$ cat src/rtl/idu_decode_if.sv
// Fetch/EX-facing bundle of the RV32I decode stage.
// The d_mext field exists only when RV32M_DECODE_EN is defined.
interface idu_decode_if;
  logic [31:0] IR;
  logic [31:0] PC;
  logic        InstrRd;
  logic        doBranch;
  logic        ex_hold;
  logic        ex_memRead;
  logic [4:0]  ex_rd;
  logic        stall;
  logic        d_valid;
  logic [31:0] d_pc;
  logic [4:0]  d_rs1;
  logic [4:0]  d_rs2;
  logic [4:0]  d_rd;
  logic [31:0] d_imm;
  logic [2:0]  d_funct3;
  logic        d_funct7b5;
  logic        d_regWrite;
  logic        d_memRead;
  logic        d_memWrite;
  logic        d_branch;
  logic        d_jump;
  logic        d_illegal;
`ifdef RV32M_DECODE_EN
  logic        d_mext;
`endif

  modport slave (
    input  IR, PC, InstrRd, doBranch, ex_hold, ex_memRead, ex_rd,
`ifdef RV32M_DECODE_EN
    output d_mext,
`endif
    output stall, d_valid, d_pc, d_rs1, d_rs2, d_rd, d_imm, d_funct3, d_funct7b5,
           d_regWrite, d_memRead, d_memWrite, d_branch, d_jump, d_illegal
  );

  modport master (
    output IR, PC, InstrRd, doBranch, ex_hold, ex_memRead, ex_rd,
`ifdef RV32M_DECODE_EN
    input  d_mext,
`endif
    input  stall, d_valid, d_pc, d_rs1, d_rs2, d_rd, d_imm, d_funct3, d_funct7b5,
           d_regWrite, d_memRead, d_memWrite, d_branch, d_jump, d_illegal
  );
endinterface

$ cat src/rtl/idu_decode.sv
// RV32I decode stage with one-entry skid for load-use bubbles.
// Define RV32M_DECODE_EN to accept M-extension OP encodings (adds d_mext).
module idu_decode (
  input  logic           clk,
  input  logic           resetn,
  idu_decode_if.slave    bus
);

  localparam logic [6:0] OPC_LUI    = 7'b0110111;
  localparam logic [6:0] OPC_AUIPC  = 7'b0010111;
  localparam logic [6:0] OPC_JAL    = 7'b1101111;
  localparam logic [6:0] OPC_JALR   = 7'b1100111;
  localparam logic [6:0] OPC_BRANCH = 7'b1100011;
  localparam logic [6:0] OPC_LOAD   = 7'b0000011;
  localparam logic [6:0] OPC_STORE  = 7'b0100011;
  localparam logic [6:0] OPC_OPIMM  = 7'b0010011;
  localparam logic [6:0] OPC_OP     = 7'b0110011;
  localparam logic [6:0] OPC_MISC   = 7'b0001111;
  localparam logic [6:0] OPC_SYSTEM = 7'b1110011;

  typedef enum logic {RUN, BUBBLE} state_t;

  typedef struct packed {
    logic [31:0] pc;
    logic [4:0]  rs1;
    logic [4:0]  rs2;
    logic [4:0]  rd;
    logic [31:0] imm;
    logic [2:0]  funct3;
    logic        funct7b5;
    logic        reg_write;
    logic        mem_read;
    logic        mem_write;
    logic        branch;
    logic        jump;
    logic        illegal;
`ifdef RV32M_DECODE_EN
    logic        mext;
`endif
  } bundle_t;

  state_t      state_reg, state_next;
  logic [31:0] skid_ir_reg, skid_pc_reg;
  logic        skid_valid_reg;
  logic        d_valid_reg, valid_next;
  bundle_t     bundle_reg, dec;

  logic [31:0] src_ir, src_pc;
  logic [6:0]  opcode, funct7;
  logic [2:0]  funct3;
  logic        wr_class, uses_rs1, uses_rs2, hazard;
  logic        load_bundle, capture, skid_clear;

  // In BUBBLE the held instruction comes from the skid, never from IR.
  assign src_ir = (state_reg == BUBBLE) ? skid_ir_reg : bus.IR;
  assign src_pc = (state_reg == BUBBLE) ? skid_pc_reg : bus.PC;
  assign opcode = src_ir[6:0];
  assign funct3 = src_ir[14:12];
  assign funct7 = src_ir[31:25];

  always_comb begin
    dec           = '0;
    wr_class      = 1'b0;
    uses_rs1      = 1'b0;
    uses_rs2      = 1'b0;
    dec.pc        = src_pc;
    dec.rs1       = src_ir[19:15];
    dec.rs2       = src_ir[24:20];
    dec.rd        = src_ir[11:7];
    dec.funct3    = funct3;
    dec.funct7b5  = src_ir[30];
    case (opcode)
      OPC_LUI, OPC_AUIPC: begin
        wr_class = 1'b1;
        dec.imm  = {src_ir[31:12], 12'b0};
      end
      OPC_JAL: begin
        wr_class = 1'b1;
        dec.jump = 1'b1;
        dec.imm  = {{11{src_ir[31]}}, src_ir[31], src_ir[19:12], src_ir[20], src_ir[30:21], 1'b0};
      end
      OPC_JALR: begin
        wr_class = 1'b1;
        uses_rs1 = 1'b1;
        dec.jump = 1'b1;
        dec.imm  = {{20{src_ir[31]}}, src_ir[31:20]};
      end
      OPC_BRANCH: begin
        uses_rs1   = 1'b1;
        uses_rs2   = 1'b1;
        dec.branch = 1'b1;
        dec.imm    = {{19{src_ir[31]}}, src_ir[31], src_ir[7], src_ir[30:25], src_ir[11:8], 1'b0};
      end
      OPC_LOAD: begin
        wr_class     = 1'b1;
        uses_rs1     = 1'b1;
        dec.mem_read = 1'b1;
        dec.imm      = {{20{src_ir[31]}}, src_ir[31:20]};
      end
      OPC_STORE: begin
        uses_rs1      = 1'b1;
        uses_rs2      = 1'b1;
        dec.mem_write = 1'b1;
        dec.imm       = {{20{src_ir[31]}}, src_ir[31:25], src_ir[11:7]};
      end
      OPC_OPIMM: begin
        wr_class = 1'b1;
        uses_rs1 = 1'b1;
        dec.imm  = {{20{src_ir[31]}}, src_ir[31:20]};
      end
      OPC_OP: begin
        wr_class = 1'b1;
        uses_rs1 = 1'b1;
        uses_rs2 = 1'b1;
        if (funct7 == 7'b0000000) begin
          dec.illegal = 1'b0;
        end else if (funct7 == 7'b0100000 && (funct3 == 3'b000 || funct3 == 3'b101)) begin
          dec.illegal = 1'b0;
`ifdef RV32M_DECODE_EN
        end else if (funct7 == 7'b0000001) begin
          dec.mext = 1'b1;
`endif
        end else begin
          dec.illegal = 1'b1;
        end
      end
      OPC_MISC: begin
        dec.imm = {{20{src_ir[31]}}, src_ir[31:20]};
      end
      OPC_SYSTEM: begin
        // Only the register-form CSR ops read rs1; all CSR ops write rd.
        wr_class = (funct3 != 3'b000);
        uses_rs1 = (funct3 == 3'b001) || (funct3 == 3'b010) || (funct3 == 3'b011);
        dec.imm  = {{20{src_ir[31]}}, src_ir[31:20]};
      end
      default: dec.illegal = 1'b1;
    endcase
    if (dec.illegal) begin
      dec.mem_read  = 1'b0;
      dec.mem_write = 1'b0;
      dec.branch    = 1'b0;
      dec.jump      = 1'b0;
    end
    dec.reg_write = wr_class && !dec.illegal && (dec.rd != 5'd0);
  end

  assign hazard = (state_reg == RUN) && bus.InstrRd && bus.ex_memRead && (bus.ex_rd != 5'd0) &&
                  ((uses_rs1 && (dec.rs1 == bus.ex_rd)) || (uses_rs2 && (dec.rs2 == bus.ex_rd)));

  always_comb begin
    state_next  = state_reg;
    valid_next  = d_valid_reg;
    load_bundle = 1'b0;
    capture     = 1'b0;
    skid_clear  = 1'b0;
    if (bus.doBranch) begin
      state_next = RUN;
      valid_next = 1'b0;
      skid_clear = 1'b1;
    end else if (!bus.ex_hold) begin
      case (state_reg)
        RUN: begin
          if (hazard) begin
            capture    = 1'b1;
            valid_next = 1'b0;
            state_next = BUBBLE;
          end else begin
            load_bundle = bus.InstrRd;
            valid_next  = bus.InstrRd;
          end
        end
        BUBBLE: begin
          load_bundle = skid_valid_reg;
          valid_next  = skid_valid_reg;
          skid_clear  = 1'b1;
          state_next  = RUN;
        end
        default: state_next = RUN;
      endcase
    end
  end

  assign bus.stall = resetn && !bus.doBranch && (bus.ex_hold || hazard);

  always_ff @(posedge clk or negedge resetn) begin
    if (!resetn) begin
      state_reg      <= RUN;
      skid_ir_reg    <= '0;
      skid_pc_reg    <= '0;
      skid_valid_reg <= 1'b0;
      d_valid_reg    <= 1'b0;
      bundle_reg     <= '0;
    end else begin
      state_reg   <= state_next;
      d_valid_reg <= valid_next;
      if (capture) begin
        skid_ir_reg    <= bus.IR;
        skid_pc_reg    <= bus.PC;
        skid_valid_reg <= 1'b1;
      end else if (skid_clear) begin
        skid_valid_reg <= 1'b0;
      end
      if (load_bundle) begin
        bundle_reg <= dec;
      end
    end
  end

  assign bus.d_valid    = d_valid_reg;
  assign bus.d_pc       = bundle_reg.pc;
  assign bus.d_rs1      = bundle_reg.rs1;
  assign bus.d_rs2      = bundle_reg.rs2;
  assign bus.d_rd       = bundle_reg.rd;
  assign bus.d_imm      = bundle_reg.imm;
  assign bus.d_funct3   = bundle_reg.funct3;
  assign bus.d_funct7b5 = bundle_reg.funct7b5;
  assign bus.d_regWrite = bundle_reg.reg_write;
  assign bus.d_memRead  = bundle_reg.mem_read;
  assign bus.d_memWrite = bundle_reg.mem_write;
  assign bus.d_branch   = bundle_reg.branch;
  assign bus.d_jump     = bundle_reg.jump;
  assign bus.d_illegal  = bundle_reg.illegal;
`ifdef RV32M_DECODE_EN
  assign bus.d_mext     = bundle_reg.mext;
`endif

endmodule

$ cat src/flat_wrapper.sv
// flat-port wrapper written by rule: the top's interface ports become plain ports
module idu_decode_flat 
  (clk, resetn, bus_IR, bus_PC, bus_InstrRd, bus_doBranch, bus_ex_hold, bus_ex_memRead, bus_ex_rd, bus_stall, bus_d_valid, bus_d_pc, bus_d_rs1, bus_d_rs2, bus_d_rd, bus_d_imm, bus_d_funct3, bus_d_funct7b5, bus_d_regWrite, bus_d_memRead, bus_d_memWrite, bus_d_branch, bus_d_jump, bus_d_illegal);
  idu_decode_if bus_i ();
  input  logic clk;
  input  logic resetn;
  input wire logic [$bits(bus_i.IR)-1:0] bus_IR;
  input wire logic [$bits(bus_i.PC)-1:0] bus_PC;
  input wire logic [$bits(bus_i.InstrRd)-1:0] bus_InstrRd;
  input wire logic [$bits(bus_i.doBranch)-1:0] bus_doBranch;
  input wire logic [$bits(bus_i.ex_hold)-1:0] bus_ex_hold;
  input wire logic [$bits(bus_i.ex_memRead)-1:0] bus_ex_memRead;
  input wire logic [$bits(bus_i.ex_rd)-1:0] bus_ex_rd;
  output wire logic [$bits(bus_i.stall)-1:0] bus_stall;
  output wire logic [$bits(bus_i.d_valid)-1:0] bus_d_valid;
  output wire logic [$bits(bus_i.d_pc)-1:0] bus_d_pc;
  output wire logic [$bits(bus_i.d_rs1)-1:0] bus_d_rs1;
  output wire logic [$bits(bus_i.d_rs2)-1:0] bus_d_rs2;
  output wire logic [$bits(bus_i.d_rd)-1:0] bus_d_rd;
  output wire logic [$bits(bus_i.d_imm)-1:0] bus_d_imm;
  output wire logic [$bits(bus_i.d_funct3)-1:0] bus_d_funct3;
  output wire logic [$bits(bus_i.d_funct7b5)-1:0] bus_d_funct7b5;
  output wire logic [$bits(bus_i.d_regWrite)-1:0] bus_d_regWrite;
  output wire logic [$bits(bus_i.d_memRead)-1:0] bus_d_memRead;
  output wire logic [$bits(bus_i.d_memWrite)-1:0] bus_d_memWrite;
  output wire logic [$bits(bus_i.d_branch)-1:0] bus_d_branch;
  output wire logic [$bits(bus_i.d_jump)-1:0] bus_d_jump;
  output wire logic [$bits(bus_i.d_illegal)-1:0] bus_d_illegal;
  assign bus_i.IR = bus_IR;
  assign bus_i.PC = bus_PC;
  assign bus_i.InstrRd = bus_InstrRd;
  assign bus_i.doBranch = bus_doBranch;
  assign bus_i.ex_hold = bus_ex_hold;
  assign bus_i.ex_memRead = bus_ex_memRead;
  assign bus_i.ex_rd = bus_ex_rd;
  assign bus_stall = bus_i.stall;
  assign bus_d_valid = bus_i.d_valid;
  assign bus_d_pc = bus_i.d_pc;
  assign bus_d_rs1 = bus_i.d_rs1;
  assign bus_d_rs2 = bus_i.d_rs2;
  assign bus_d_rd = bus_i.d_rd;
  assign bus_d_imm = bus_i.d_imm;
  assign bus_d_funct3 = bus_i.d_funct3;
  assign bus_d_funct7b5 = bus_i.d_funct7b5;
  assign bus_d_regWrite = bus_i.d_regWrite;
  assign bus_d_memRead = bus_i.d_memRead;
  assign bus_d_memWrite = bus_i.d_memWrite;
  assign bus_d_branch = bus_i.d_branch;
  assign bus_d_jump = bus_i.d_jump;
  assign bus_d_illegal = bus_i.d_illegal;
  idu_decode u_core (.clk(clk), .resetn(resetn), .bus(bus_i));
endmodule
$ cat config.mk
export PLATFORM = ihp-sg13g2
export DESIGN_NAME = idu_decode_flat
export DESIGN_NICKNAME = d
export VERILOG_FILES = /design/src/rtl/idu_decode_if.sv /design/src/rtl/idu_decode.sv /design/src/flat_wrapper.sv
export SDC_FILE = /design/constraint.sdc
export NUM_CORES = 1
export LEC_CHECK = 0
export BUFFER_PORTS_ARGS = -buffer_cell sg13g2_buf_1
export CAP_MARGIN = 15
export CELL_PAD_IN_SITES_DETAIL_PLACEMENT = 1
export CELL_PAD_IN_SITES_GLOBAL_PLACEMENT = 2
export CORE_MARGIN = 20
export CORE_UTILIZATION = 35
export DETAILED_ROUTE_END_ITERATION = 10
export GPL_ROUTABILITY_DRIVEN = 0
export PLACE_DENSITY_LB_ADDON = 0.1
export SYNTH_ARGS = -nofsm -noshare
export SYNTH_HDL_FRONTEND = slang
export SYNTH_SLANG_ARGS = --single-unit
$ cat constraint.sdc
create_clock -name clk -period 3.3 [get_ports clk]
set_input_delay 0.165 -clock clk [delete_from_list [all_inputs] [get_ports clk]]
set_output_delay 0.165 -clock clk [all_outputs]
set_load 0.02 [all_outputs]
# Yosys cells after proc, flatten, opt, wreduce, memory -nomap -nowiden
# Cells that the tools add are included.
# op_classes
n_eq_ne	19
mux	32
n_bitwise	1
n_reduce_logical	31
# op_table
cell	count
$pmux 32 s5	1
$mux 32	2
$eq 7x6->1 const B	4
$eq 7x7->1 const B	4
$mux 1	23
$eq 7x5->1 const B	2
$logic_and 1x1->1	11
$eq 5x5->1	2
$pmux 1 s2	5
$reduce_bool 5->1	2
$reduce_or 10->1	1
$eq 7x2->1 const B	1
$eq 7x4->1 const B	1
$logic_not 7->1	1
$reduce_or 7->1	1
$eq 3x2->1 const B	2
$reduce_or 6->1	1
$logic_or 1x1->1	5
$reduce_or 5->1	1
$mux 4	1
$reduce_or 2->1	2
$eq 3x1->1 const B	1
$eq 3x3->1 const B	1
$logic_not 3->1	1
other kinds (6)	7
# word_totals
reg_bits	156
input_bits	75
out_inout_bits	91

# Longest topological paths before layout
# Gate-level depths: netlist of run 1.
# logic_depth
ltp_word	13
mapped_depth	12

# Worst setup path before layout of run 1
# Ideal clock, no wire load.
# synth_timing
kind	reg-to-reg
startpoint	reg u_core.state_reg
endpoint	reg u_core.bundle_reg (netlist bit u_core.bus.d_branch)
arrival_ns	1.511
path_slack_ns	1.667
path_stages_with_launch	12
path_buffers	4
period_less_slack_ns	1.633
cell_sequence	dfrbpq_1 -> buf_16 -> mux2_1 -> buf_2 -> or2_1 -> mux2_1 -> nor4_2 -> nor2_1 -> a22oi_1 -> buf_8 -> buf_16 -> mux2_1
# synth_between
elab_chain_len	12
elab_cells_between_ends	47
cone_classes	eq/ne: 18; mux: 12; bitwise: 1; reduce/logical: 16
# synth_rtl
item	line	source
start: declaration	idu_decode.sv:42	state_t state_reg, state_next;
start signal: assignment	idu_decode.sv:194	state_reg <= state_next;
parallel branches: the longest is 12 deep, another holds $mux 32	--	
end signal: assignment	idu_decode.sv:192	bundle_reg <= '0;
end signal: assignment	idu_decode.sv:204	bundle_reg <= dec;
end: declaration	idu_decode.sv:46	bundle_t bundle_reg, dec;
# Parallel ways; which one is timed is not known.
# A chain may end at the register's enable or synchronous reset.

# Worst setup path after layout of run 1
# layout_timing
startpoint	reg u_core.state_reg
endpoint	reg u_core.skid_ir_reg[30]
# layout_between
elab_chain_len	12
elab_cells_between_ends	31
cone_classes	eq/ne: 12; mux: 7; bitwise: 1; reduce/logical: 11
# layout_rtl
item	line	source
parallel branches: the longest is 9 deep, another holds $mux 32	--	
$mux 1 (*)	idu_decode.sv:161	case (state_reg)
$mux 1 (*)	idu_decode.sv:160	end else if (!bus.ex_hold) begin
$mux 1 (*)	idu_decode.sv:156	if (bus.doBranch) begin
end signal: assignment	idu_decode.sv:197	skid_ir_reg <= bus.IR;
end: declaration	idu_decode.sv:43	logic [31:0] skid_ir_reg, skid_pc_reg;
# Every way passes the cells marked *.

==> results of run 1 <==
## timing repair
item                                    CTS  global route
endpoints found under the setup margin    0             0
hold buffers                             43             3
hold endpoints to repair                 43             3
## critical path: stages (launching register included)
cell and delay, ns:
dfrbpq_1 0.21, buf_1 0.18, buf_1 0.24, mux2_1 0.20
nand3_1 0.24, nor3_1 0.23, nor2_1 0.11, a21oi_1 0.35
buf_2 0.26, buf_1 0.25, mux2_1 0.21
## Yosys cell counts
cell        n  area, sq um
nor4_1      5         54.4
and2_1     11         99.8
nand4_1     2         21.8
or2_1       7         63.5
nand2_1    14          102
a21o_1      8          102
buf_4       1         14.5
inv_2       2         14.5
nor2_1     14          102
or3_1       3         38.1
a22oi_1     3         32.5
nor3_2      1         16.3
nor4_2      2         43.5
buf_1      11         79.8
a21oi_1    21          191
nand3b_1    7         88.9
nand2_2     1         10.9
buf_8       9          212
or4_1       2         29.0
inv_1      18         98.0
xnor2_1    12          174
mux2_1    212         3850
and4_1      2         29.0
buf_2       5         45.4
dfrbpq_1  156         7640
o21ai_1    29          263
nor3_1      3         27.2
nand3_1     8         72.6
nor2b_1     3         27.2
buf_16     11          499
nand2b_1    7         63.5
## cell families after synthesis
| family | Yosys count | share of synthesized area, % |
|---|---|---|
| multiplexers | 212 | 27.3 |
| flip-flops | 156 | 54.2 |
| AND/OR/NAND/NOR | 92 | 6.30 |
| AO/OA/AOI/OAI | 61 | 4.17 |
| buffers and inverters | 57 | 6.83 |
| XOR/XNOR | 12 | 1.24 |
## worst paths after layout
path | startpoint | to | slack, ns | cells past startpoint
max | u_core.state_reg | u_core.skid_ir_reg[30] | 0.70 | 10
min | bus_IR[29] | u_core.skid_ir_reg[29] | 0.02 | 2
max reg2reg | u_core.state_reg | u_core.skid_ir_reg[30] | 0.70 | 10
min reg2reg | u_core.skid_valid_reg | u_core.skid_valid_reg | 0.30 | 2
max in group asynchronous | resetn | u_core.bus.d_pc[1] | 2.11 | 5
min in group asynchronous | resetn | u_core.bus.d_valid | 0.15 | 1
## through the flow
step / util [%] / instance area, sq um
final: 43.9 / 17300
after floorplan: - / 14100
after detailed placement: 38.1 / 15000
after global placement: 38.1 / 15000
after global routing: 43.9 / 17300
after CTS: 43.8 / 17200
## power by group
| group | switching [mW] | internal (mW) |
|---|---|---|
| combinational | 0.279 | 0.237 |
| sequential | 0.0595 | 2.77 |
| clock | 0.656 | 1.44 |
## layer usage
metal   up-vias  share of wire, %  routed length [um]  global-route usage (%)
Metal3       14                47               14700                    12.1
Metal2     2520                53               16400                    17.3
Metal4        0              0.22                  69                       0
Metal1     2810                 -                   -                       -
Metal5        -                 0                   0                       0
## cell type report
type,count,area share [%]
Clock inverter,4,0.126
Sequential cell,156,44.2
Multi-Input combinational cell,377,31.8
Inverter,20,0.651
Timing Repair Buffer,281,14.5
Clock buffer,49,8.70
==> flow_metrics.py, run 1 <==
metrics = {
    "outcome": {
        "status": "finished with violations",
        "violations": "fanout limit",
    },
    "routing": {
        "detail-route-antenna-nets": 0,
        "drc": 0,
        "first_pass_iters": 4,
        "vias_per_cell": 6.02,
        "finalWirelength_mm": 31.2,
        "route.vias.total": 5344,
        "drt_first_iter_violations": 181,
        "routedWlPerCell_um": 35.2,
    },
    "floorplan": {
        "die_w_um": 241,
        "die_h_um": 241,
        "start_util_pct": 35.8,
        "fp.dieArea_sq_mm": 0.0580,
        "rows": 52,
        "taps": 0,
        "coreArea_sq_mm": 0.0393,
        "num_io_pins": 166,
    },
    "critical_path": {
        "crit_type": "reg2reg",
        "required_ns": 3.55,
        "arrival_ns": 2.84,
        "start_kind": "register",
        "critPathCaptureType": "register",
        "crit_fanout": 8,
    },
    "power_and_ir_drop": {
        "leakagePower_nw": 1440,
        "powerDensity_mw_per_mm2": 315,
        "power_mw": 5.44,
        "ir_drop_mv": 8.63,
    },
    "synth": {
        "netlist_area_sq_mm": 0.0141,
        "synthCells": 590,
        "seq_area_frac_synth_pct": 54.2,
        "syn_area_per_cell_sq_um": 23.9,
        "synth_fp_nets": 665,
        "ys_types": 31,
        "synth.ff_latch_count": 156,
        "yosys_warnings": 1,
    },
    "cts": {
        "cts-root-buf": "buf_8",
        "clockBufferDepth": 3,
        "cts_tree": "built",
        "cts.sink_count": 156,
        "clk_latency_ns": 0.37,
        "cts-buffers-inserted": 49,
        "htree_levels": 5,
        "postCtsSetupRepairBufs": 0,
        "cts_resized": 0,
        "path_clk_slew_ns": 0.03,
    },
    "placement": {
        "dp_slack_ns": 0.613,
        "dp_cells": 788,
        "dp_hpwl_mm": 24.6,
        "port-buffer-count": 165,
    },
    "timing": {
        "setup_violations": 0,
        "final_min_period_over_clock_period_pct": 78.7,
        "fin_setup_tns_ns": 0,
        "drv_slew": 0,
        "fin_skew_ns": 0.00591,
        "max_clock_freq_mhz": 385,
        "hold_viol": 0,
        "layout_setup_ws_ns": 0.703,
        "drv_fanout": 1,
        "worst_pin_slew_ns": 0.421,
        "timing.final.crit_period_ns": 2.60,
        "slew_headroom_pct": 83.2,
        "rsz0062_at_grt": "no",
        "whs_ns": 0.0212,
    },
    "final_layout": {
        "fin_nets": 960,
        "multi_input_area_sq_mm": 0.00550,
        "drive_gt1_share_pct": 7.22,
        "final_common_cell": "buf_1",
        "regArea_sq_mm": 0.00764,
        "area_delta_synth_final_pct": 22.5,
        "fill_cells": 2503,
        "diodes": 0,
        "final_cell_mix": "buf_1 (226), mux2_1 (212), dfrbpq_1 (156)",
        "finalNonFillerCells": 887,
    },
    "grt": {
        "grtUsageTotal_pct": 7.22,
        "antenna_found_initial": 0,
        "grt_pass1_vias": 6182,
        "grt_pass1_wl_mm": 47.2,
        "grt_max_degree": 17,
        "grt_overflow": 0,
    },
    "run": {
        "drv_cap": 0,
    },
    "hold_path": {
        "hold_path_class": "in2reg",
    },
}
(Power assumes the default switching activity.)
==> run 2, diff against run 1 <==
Settings changed: ABC_AREA from default to 1.
Clock period 3.3 ns to 2.4 ns, I/O delays scaled along.
==> flow_metrics.py, run 2 <==
metrics = {
    "power_and_ir_drop": {
        "intPower_mw": 5.99,
        "p_seq_share_pct": 52.0,
        "power_mw": 7.38,
        "pwr-share-clk_pct": 39.2,
        "ir_drop_mv": 4.85,
        "leakagePower_nw": 1480,
        "switching_share_pct": 18.8,
        "power_frac_comb_pct": 8.8,
        "p_switching_mw": 1.39,
        "powerDensity_mw_per_mm2": 395,
    },
    "placement": {
        "dp_cells": 1197,
        "dp_slack_ns": 0.106,
        "port-buffer-count": 165,
        "place_area_sq_mm": 0.0161,
        "dp_hpwl_mm": 28.7,
    },
    "routing": {
        "drc": 0,
        "vias_per_cell": 5.42,
        "first_pass_iters": 4,
        "detail-route-antenna-nets": 0,
        "drt_first_iter_violations": 239,
        "route.vias.total": 7136,
        "routedWlPerCell_um": 27.4,
        "finalWirelength_mm": 36.0,
    },
    "critical_path": {
        "crit_chain": "buf_1, o21ai_1, nor2_1, nor2_1, nand3_1, nand3_1, nand2_1, nand2_1, nand2_2, inv_2, o21ai_1, nor2_1, buf_1",
        "required_ns": 2.28,
        "start_kind": "register",
        "slowest_delay_ns": 0.33,
        "crit_fanout": 8,
        "crit_buf_inv": 3,
        "crit_slowest_cell": "o21ai_1",
        "critPathCaptureType": "output port",
        "crit_type": "reg2out",
        "arrival_ns": 2.02,
        "critical-path-top-delay-family": "simple AND/OR/NAND/NOR gates",
        "cpMostUsedCell": "nor2_1",
    },
    "synth": {
        "netlist_area_sq_mm": 0.0151,
        "yosys_warnings": 1,
        "ys.flop_type": "dfrbpq_1",
        "seq_area_frac_synth_pct": 50.6,
        "synth_fp_nets": 1048,
        "synth.ff_latch_count": 156,
        "yosys-top-cells-area": "dfrbpq_1 (51%), nand2_1 (13%), o21ai_1 (8.3%)",
        "synth_commonest_cells": "nand2_1 (264), dfrbpq_1 (156), o21ai_1 (139), nand2_2 (98), nand3_1 (97)",
        "ys_types": 29,
        "synthCells": 973,
        "syn_area_per_cell_sq_um": 15.5,
        "yosysTopAreaCellShare_pct": 50.6,
        "post-synth-top-area-cell": "dfrbpq_1",
        "yosys.cell_count.top_type": "nand2_1",
    },
    "floorplan": {
        "rows": 54,
        "num_io_pins": 166,
        "taps": 0,
        "die_h_um": 248,
        "die_w_um": 248,
        "coreArea_sq_mm": 0.0423,
        "fp.dieArea_sq_mm": 0.0614,
        "start_util_pct": 35.7,
    },
    "hold_path": {
        "hold_path_class": "in2reg",
    },
    "cts": {
        "cts_tree": "built",
        "cts-root-buf": "buf_8",
        "clockBufferDepth": 3,
        "cts.sink_count": 156,
        "cts-buffers-inserted": 49,
        "clk_latency_ns": 0.37,
        "path_clk_slew_ns": 0.03,
        "htree_levels": 5,
    },
    "final_layout": {
        "fill_cells": 2982,
        "diodes": 0,
        "fin_area_sq_mm": 0.0187,
        "finalNonFillerCells": 1316,
        "fin_nets": 1389,
        "fin_util_pct": 44.2,
        "final_common_cell": "buf_1",
        "final_cell_mix": "buf_1 (272), nand2_1 (264), dfrbpq_1 (155)",
        "drive_gt1_share_pct": 13.1,
        "area_delta_synth_final_pct": 23.8,
    },
    "timing": {
        "setup_violations": 0,
        "timing.final.crit_period_ns": 2.14,
        "rsz0062_at_grt": "no",
        "drv_fanout": 1,
        "fin_skew_ns": 0.00705,
        "max_clock_freq_mhz": 466,
        "hold_viol": 0,
        "layout_setup_ws_ns": 0.256,
        "worst_pin_slew_ns": 0.440,
        "drv_slew": 0,
        "whs_ns": 0.0827,
        "final_min_period_over_clock_period_pct": 89.3,
        "fin_setup_tns_ns": 0,
        "slew_headroom_pct": 82.4,
    },
    "grt": {
        "grt_pass1_vias": 8203,
        "grtUsageTotal_pct": 7.90,
        "grt_max_degree": 17,
        "grt_pass1_wl_mm": 55.6,
        "antenna_found_initial": 0,
        "grt_overflow": 0,
    },
    "outcome": {
        "violations": "fanout limit",
        "status": "finished with violations",
    },
    "run": {
        "drv_cap": 0,
    },
}
## run 2: changes by cell type after synthesis, sizes merged, moves of 5 or more
cell	previous run	this run
a21oi	21	4
mux2	212	0
nand3	8	97
and2	11	3
or2	7	0
buf	37	62
inv	20	92
a21o	8	1
nand2	15	362
xnor2	12	7
o21ai	29	139
nand3b	7	1
nor2	14	23
## run 2: path summary, 6_finish.rpt
kind	startpoint	endpoint	slack, ns	cells after the start
max in group asynchronous	resetn	u_core.skid_pc_reg[13]	1.55	4
worst min register to register	u_core.skid_ir_reg[3]	u_core.skid_ir_reg[3]	0.27	1
worst max-delay path	u_core.state_reg	bus_stall	0.26	13
worst min-delay path	bus_doBranch	u_core.bus.d_valid	0.08	4
worst max register to register	u_core.state_reg	u_core.bus.d_rs1[1]	0.26	18
min in group asynchronous	resetn	u_core.bus.d_rs1[2]	0.13	1
## run 2: cell families (layout without fill, tap and decap cells)
kind of cell    count (synthesis)  after routing  synth area share (%)
simple gates                  508            508                  28.5
flops                         156            156                  50.6
buf+inv                       154            497                  11.2
compound gates                145            145                  8.75
xor+xnor                       10             10                 0.961
## run 2: area by class of cell
class                      instances  area, sq um  share of cell area (%)
timing repair buffer             352         3230                    17.3
clock buffer                      49         1500                    8.05
clock inverter                     4         21.8                   0.116
sequential                       156         7640                    40.9
multi-input combinational        663         5770                    30.9
inverter                          92          519                    2.78
## run 2: worst register-to-register path, stage by stage, from the launching register on
cell	delay, ns
dfrbpq_2	0.27
buf_1	0.19
nand2_1	0.08
nand2_1	0.08
inv_2	0.06
nand2_1	0.08
nor3_2	0.07
nor2_1	0.10
nand3_1	0.09
nand2_1	0.04
nand2_1	0.06
nand2_2	0.05
nand2_2	0.05
nand2_2	0.06
buf_1	0.18
buf_1	0.19
buf_1	0.19
nand3_1	0.14
nand2_1	0.06
## run 2: what timing repair did
item | 4_1_cts | 5_1_grt
setup buffers | 0 | 4
endpoints found under the hold margin | 62 | 0
endpoints found under the setup margin | 0 | 81
hold buffers | 62 | 0
gates resized for setup | 0 | 1
## run 2: routing by layer
metal	GRT usage, %	routed length (um)
Metal2	18.6	18700
Metal4	0	99
Metal3	13.5	17200
Metal5	0	0
## run 2: power by group through the flow
stage	registers [mW]	clock network, mW	logic (mW)
2_1_floorplan	3.96	0	0.246
3_3_place_gp	3.86	0	0.596
3_5_place_dp	3.87	0	0.602
4_1_cts	3.84	2.95	0.665
5_1_grt	3.85	3.06	0.727
6_report	3.84	2.90	0.648
==> run 3, diff against run 2 <==
Settings changed: CORE_ASPECT_RATIO from default to 1.75.
==> flow_metrics.py, run 3 (synthesis gave the netlist of run 2 again) <==
metrics = {
    "critical_path": {
        "crit_type": "reg2out",
        "required_ns": 2.28,
        "r2r_cells": 17,
        "crit_fanout": 8,
        "r2r_slack_ns": 0.32,
        "slowest_delay_ns": 0.23,
        "crit_chain": "buf_2, buf_2, buf_1, o21ai_1, buf_2, xor2_1, nor4_2, nand2_1, nand2_1, nand2_2, inv_2, o21ai_1, nor2_1, buf_1",
        "critPathCaptureType": "output port",
        "cpMostUsedCell": "buf_2",
        "arrival_ns": 2.05,
        "reg2reg_from": "u_core.state_reg",
        "rr_endpoint": "u_core.bus.d_pc[17]",
        "start_kind": "register",
        "crit_slowest_cell": "dfrbpq_2",
    },
    "grt": {
        "grt_overflow": 0,
        "grt_max_degree": 17,
        "grtUsageTotal_pct": 8.13,
        "grt_pass1_wl_mm": 56.6,
        "antenna_found_initial": 0,
        "grt_pass1_vias": 7922,
    },
    "timing": {
        "final_min_period_over_clock_period_pct": 90.3,
        "drv_slew": 0,
        "worst_pin_slew_ns": 0.437,
        "setup_violations": 0,
        "hold_viol": 0,
        "rsz0062_at_grt": "no",
        "fin_setup_tns_ns": 0,
        "timing.final.crit_period_ns": 2.17,
        "fin_skew_ns": 0.00923,
        "drv_fanout": 1,
        "max_clock_freq_mhz": 461,
        "slew_headroom_pct": 82.6,
    },
    "routing": {
        "wl_metal3_mm": 14.9,
        "detail-route-antenna-nets": 0,
        "drc": 0,
        "vias_per_cell": 5.49,
        "finalWirelength_mm": 37.0,
        "route.vias.total": 7253,
        "wl_metal2_mm": 21.6,
        "dr_wl_metal4_um": 528,
        "routedWlPerCell_um": 28.0,
        "first_pass_iters": 4,
        "drt_first_iter_violations": 304,
    },
    "cts": {
        "clk_latency_ns": 0.38,
        "path_clk_slew_ns": 0.03,
        "cts.sink_count": 156,
        "clockBufferDepth": 3,
        "htree_levels": 5,
        "cts-root-buf": "buf_8",
        "cts_tree": "built",
        "cts-buffers-inserted": 49,
    },
    "final_layout": {
        "fin_nets": 1394,
        "area_delta_synth_final_pct": 23.8,
        "drive_gt1_share_pct": 13.2,
        "diodes": 0,
        "fin_area_sq_mm": 0.0187,
        "final_cell_mix": "buf_1 (276), nand2_1 (264), dfrbpq_1 (155)",
        "final_common_cell": "buf_1",
        "fill_cells": 2997,
        "finalNonFillerCells": 1321,
    },
    "hold_path": {
        "hold_depth": 3,
        "holdCritStartpoint": "bus_ex_hold",
        "hold_path_class": "in2reg",
        "hold_path_end": "u_core.bus.d_valid",
    },
    "floorplan": {
        "rows": 71,
        "die_w_um": 197,
        "taps": 0,
        "start_util_pct": 36.0,
        "fp.dieArea_sq_mm": 0.0620,
        "coreArea_sq_mm": 0.0420,
        "num_io_pins": 166,
        "die_h_um": 315,
    },
    "placement": {
        "dp_hpwl_mm": 30.0,
        "dp_cells": 1201,
        "port-buffer-count": 165,
        "place_area_sq_mm": 0.0161,
    },
    "run": {
        "drv_cap": 0,
    },
    "power_and_ir_drop": {
        "powerDensity_mw_per_mm2": 394,
        "leakagePower_nw": 1450,
        "ir_drop_mv": 17.8,
    },
    "outcome": {
        "status": "finished with violations",
        "violations": "fanout limit",
    },
}
## run 3: cell count changes in the layout (fill, tap and decap cells not counted)
| cell | change |
|---|---|
| buf_2 | +5 |
| buf_1 | +4 |
| buf_8 | -2 |
| buf_4 | -1 |
| dlygate4sd3_1 | -1 |
## run 3: per-stage QoR
stage	setup WS [ns]	util [%]	power [mW]	hold slack (ns)
6_report	0.232	44.5	7.36	0.0567
5_1_grt	0.0479	44.5	7.62	0.0383
4_1_cts	0.0162	44.4	7.42	0.0259
3_5_place_dp	0.0814	38.4	4.47	0.279
3_3_place_gp	0.119	38.4	4.47	0.273
2_1_floorplan	0.827	-	4.21	0.217
## run 3: worst max-delay path: cells and delay by family (launching register included)
family | cells | cell delay (ns)
simple gates | 5 | 0.43
xor+xnor | 1 | 0.11
buf+inv | 6 | 0.75
compound gates | 2 | 0.15
flops | 1 | 0.23
## run 3: final cells by class
cell class / count / area (sq um) / area share (%)
Sequential cell: 156 / 7640 / 40.9
Multi-Input combinational cell: 663 / 5770 / 30.9
Timing Repair Buffer: 357 / 3230 / 17.3
Clock buffer: 49 / 1500 / 8.05
Inverter: 92 / 519 / 2.78
Clock inverter: 4 / 21.8 / 0.116
## run 3: metal layers
layer / up-vias / part of all wire (%) / global-route usage [%]
Metal3: 65 / 40 / 11.7
Metal4: 0 / 1.4 / 0
Metal5: - / 0 / 0
Metal1: 3912 / - / -
Metal2: 3276 / 58 / 22.0
## run 3: worst max path at each step
stage                      from             endpoint  slack (ns)  cells after the start
6_report       u_core.state_reg            bus_stall        0.23                     14
5_1_grt        u_core.state_reg            bus_stall        0.05                     13
4_1_cts        u_core.state_reg            bus_stall        0.02                     13
3_5_place_dp   u_core.state_reg   u_core.bus.d_rd[2]        0.08                     16
3_3_place_gp   u_core.state_reg   u_core.bus.d_pc[8]        0.12                     16
2_1_floorplan  u_core.state_reg  u_core.bus.d_rs2[0]        0.83                     18
## run 3: report_power, final
group	switching (mW)	internal (mW)
Combinational	0.392	0.252
Sequential	0.0823	3.76
Clock	0.895	1.98
## run 3: what timing repair did
| item | in CTS | in global routing |
|---|---|---|
| pin swaps | 1 | 3 |
| hold endpoints to repair | 62 | 0 |
| resized for setup | 0 | 2 |
| hold buffers | 61 | 0 |
| gates cloned | 0 | 0 |
| setup buffers | 2 | 4 |
| endpoints found under the setup margin | 1 | 33 |
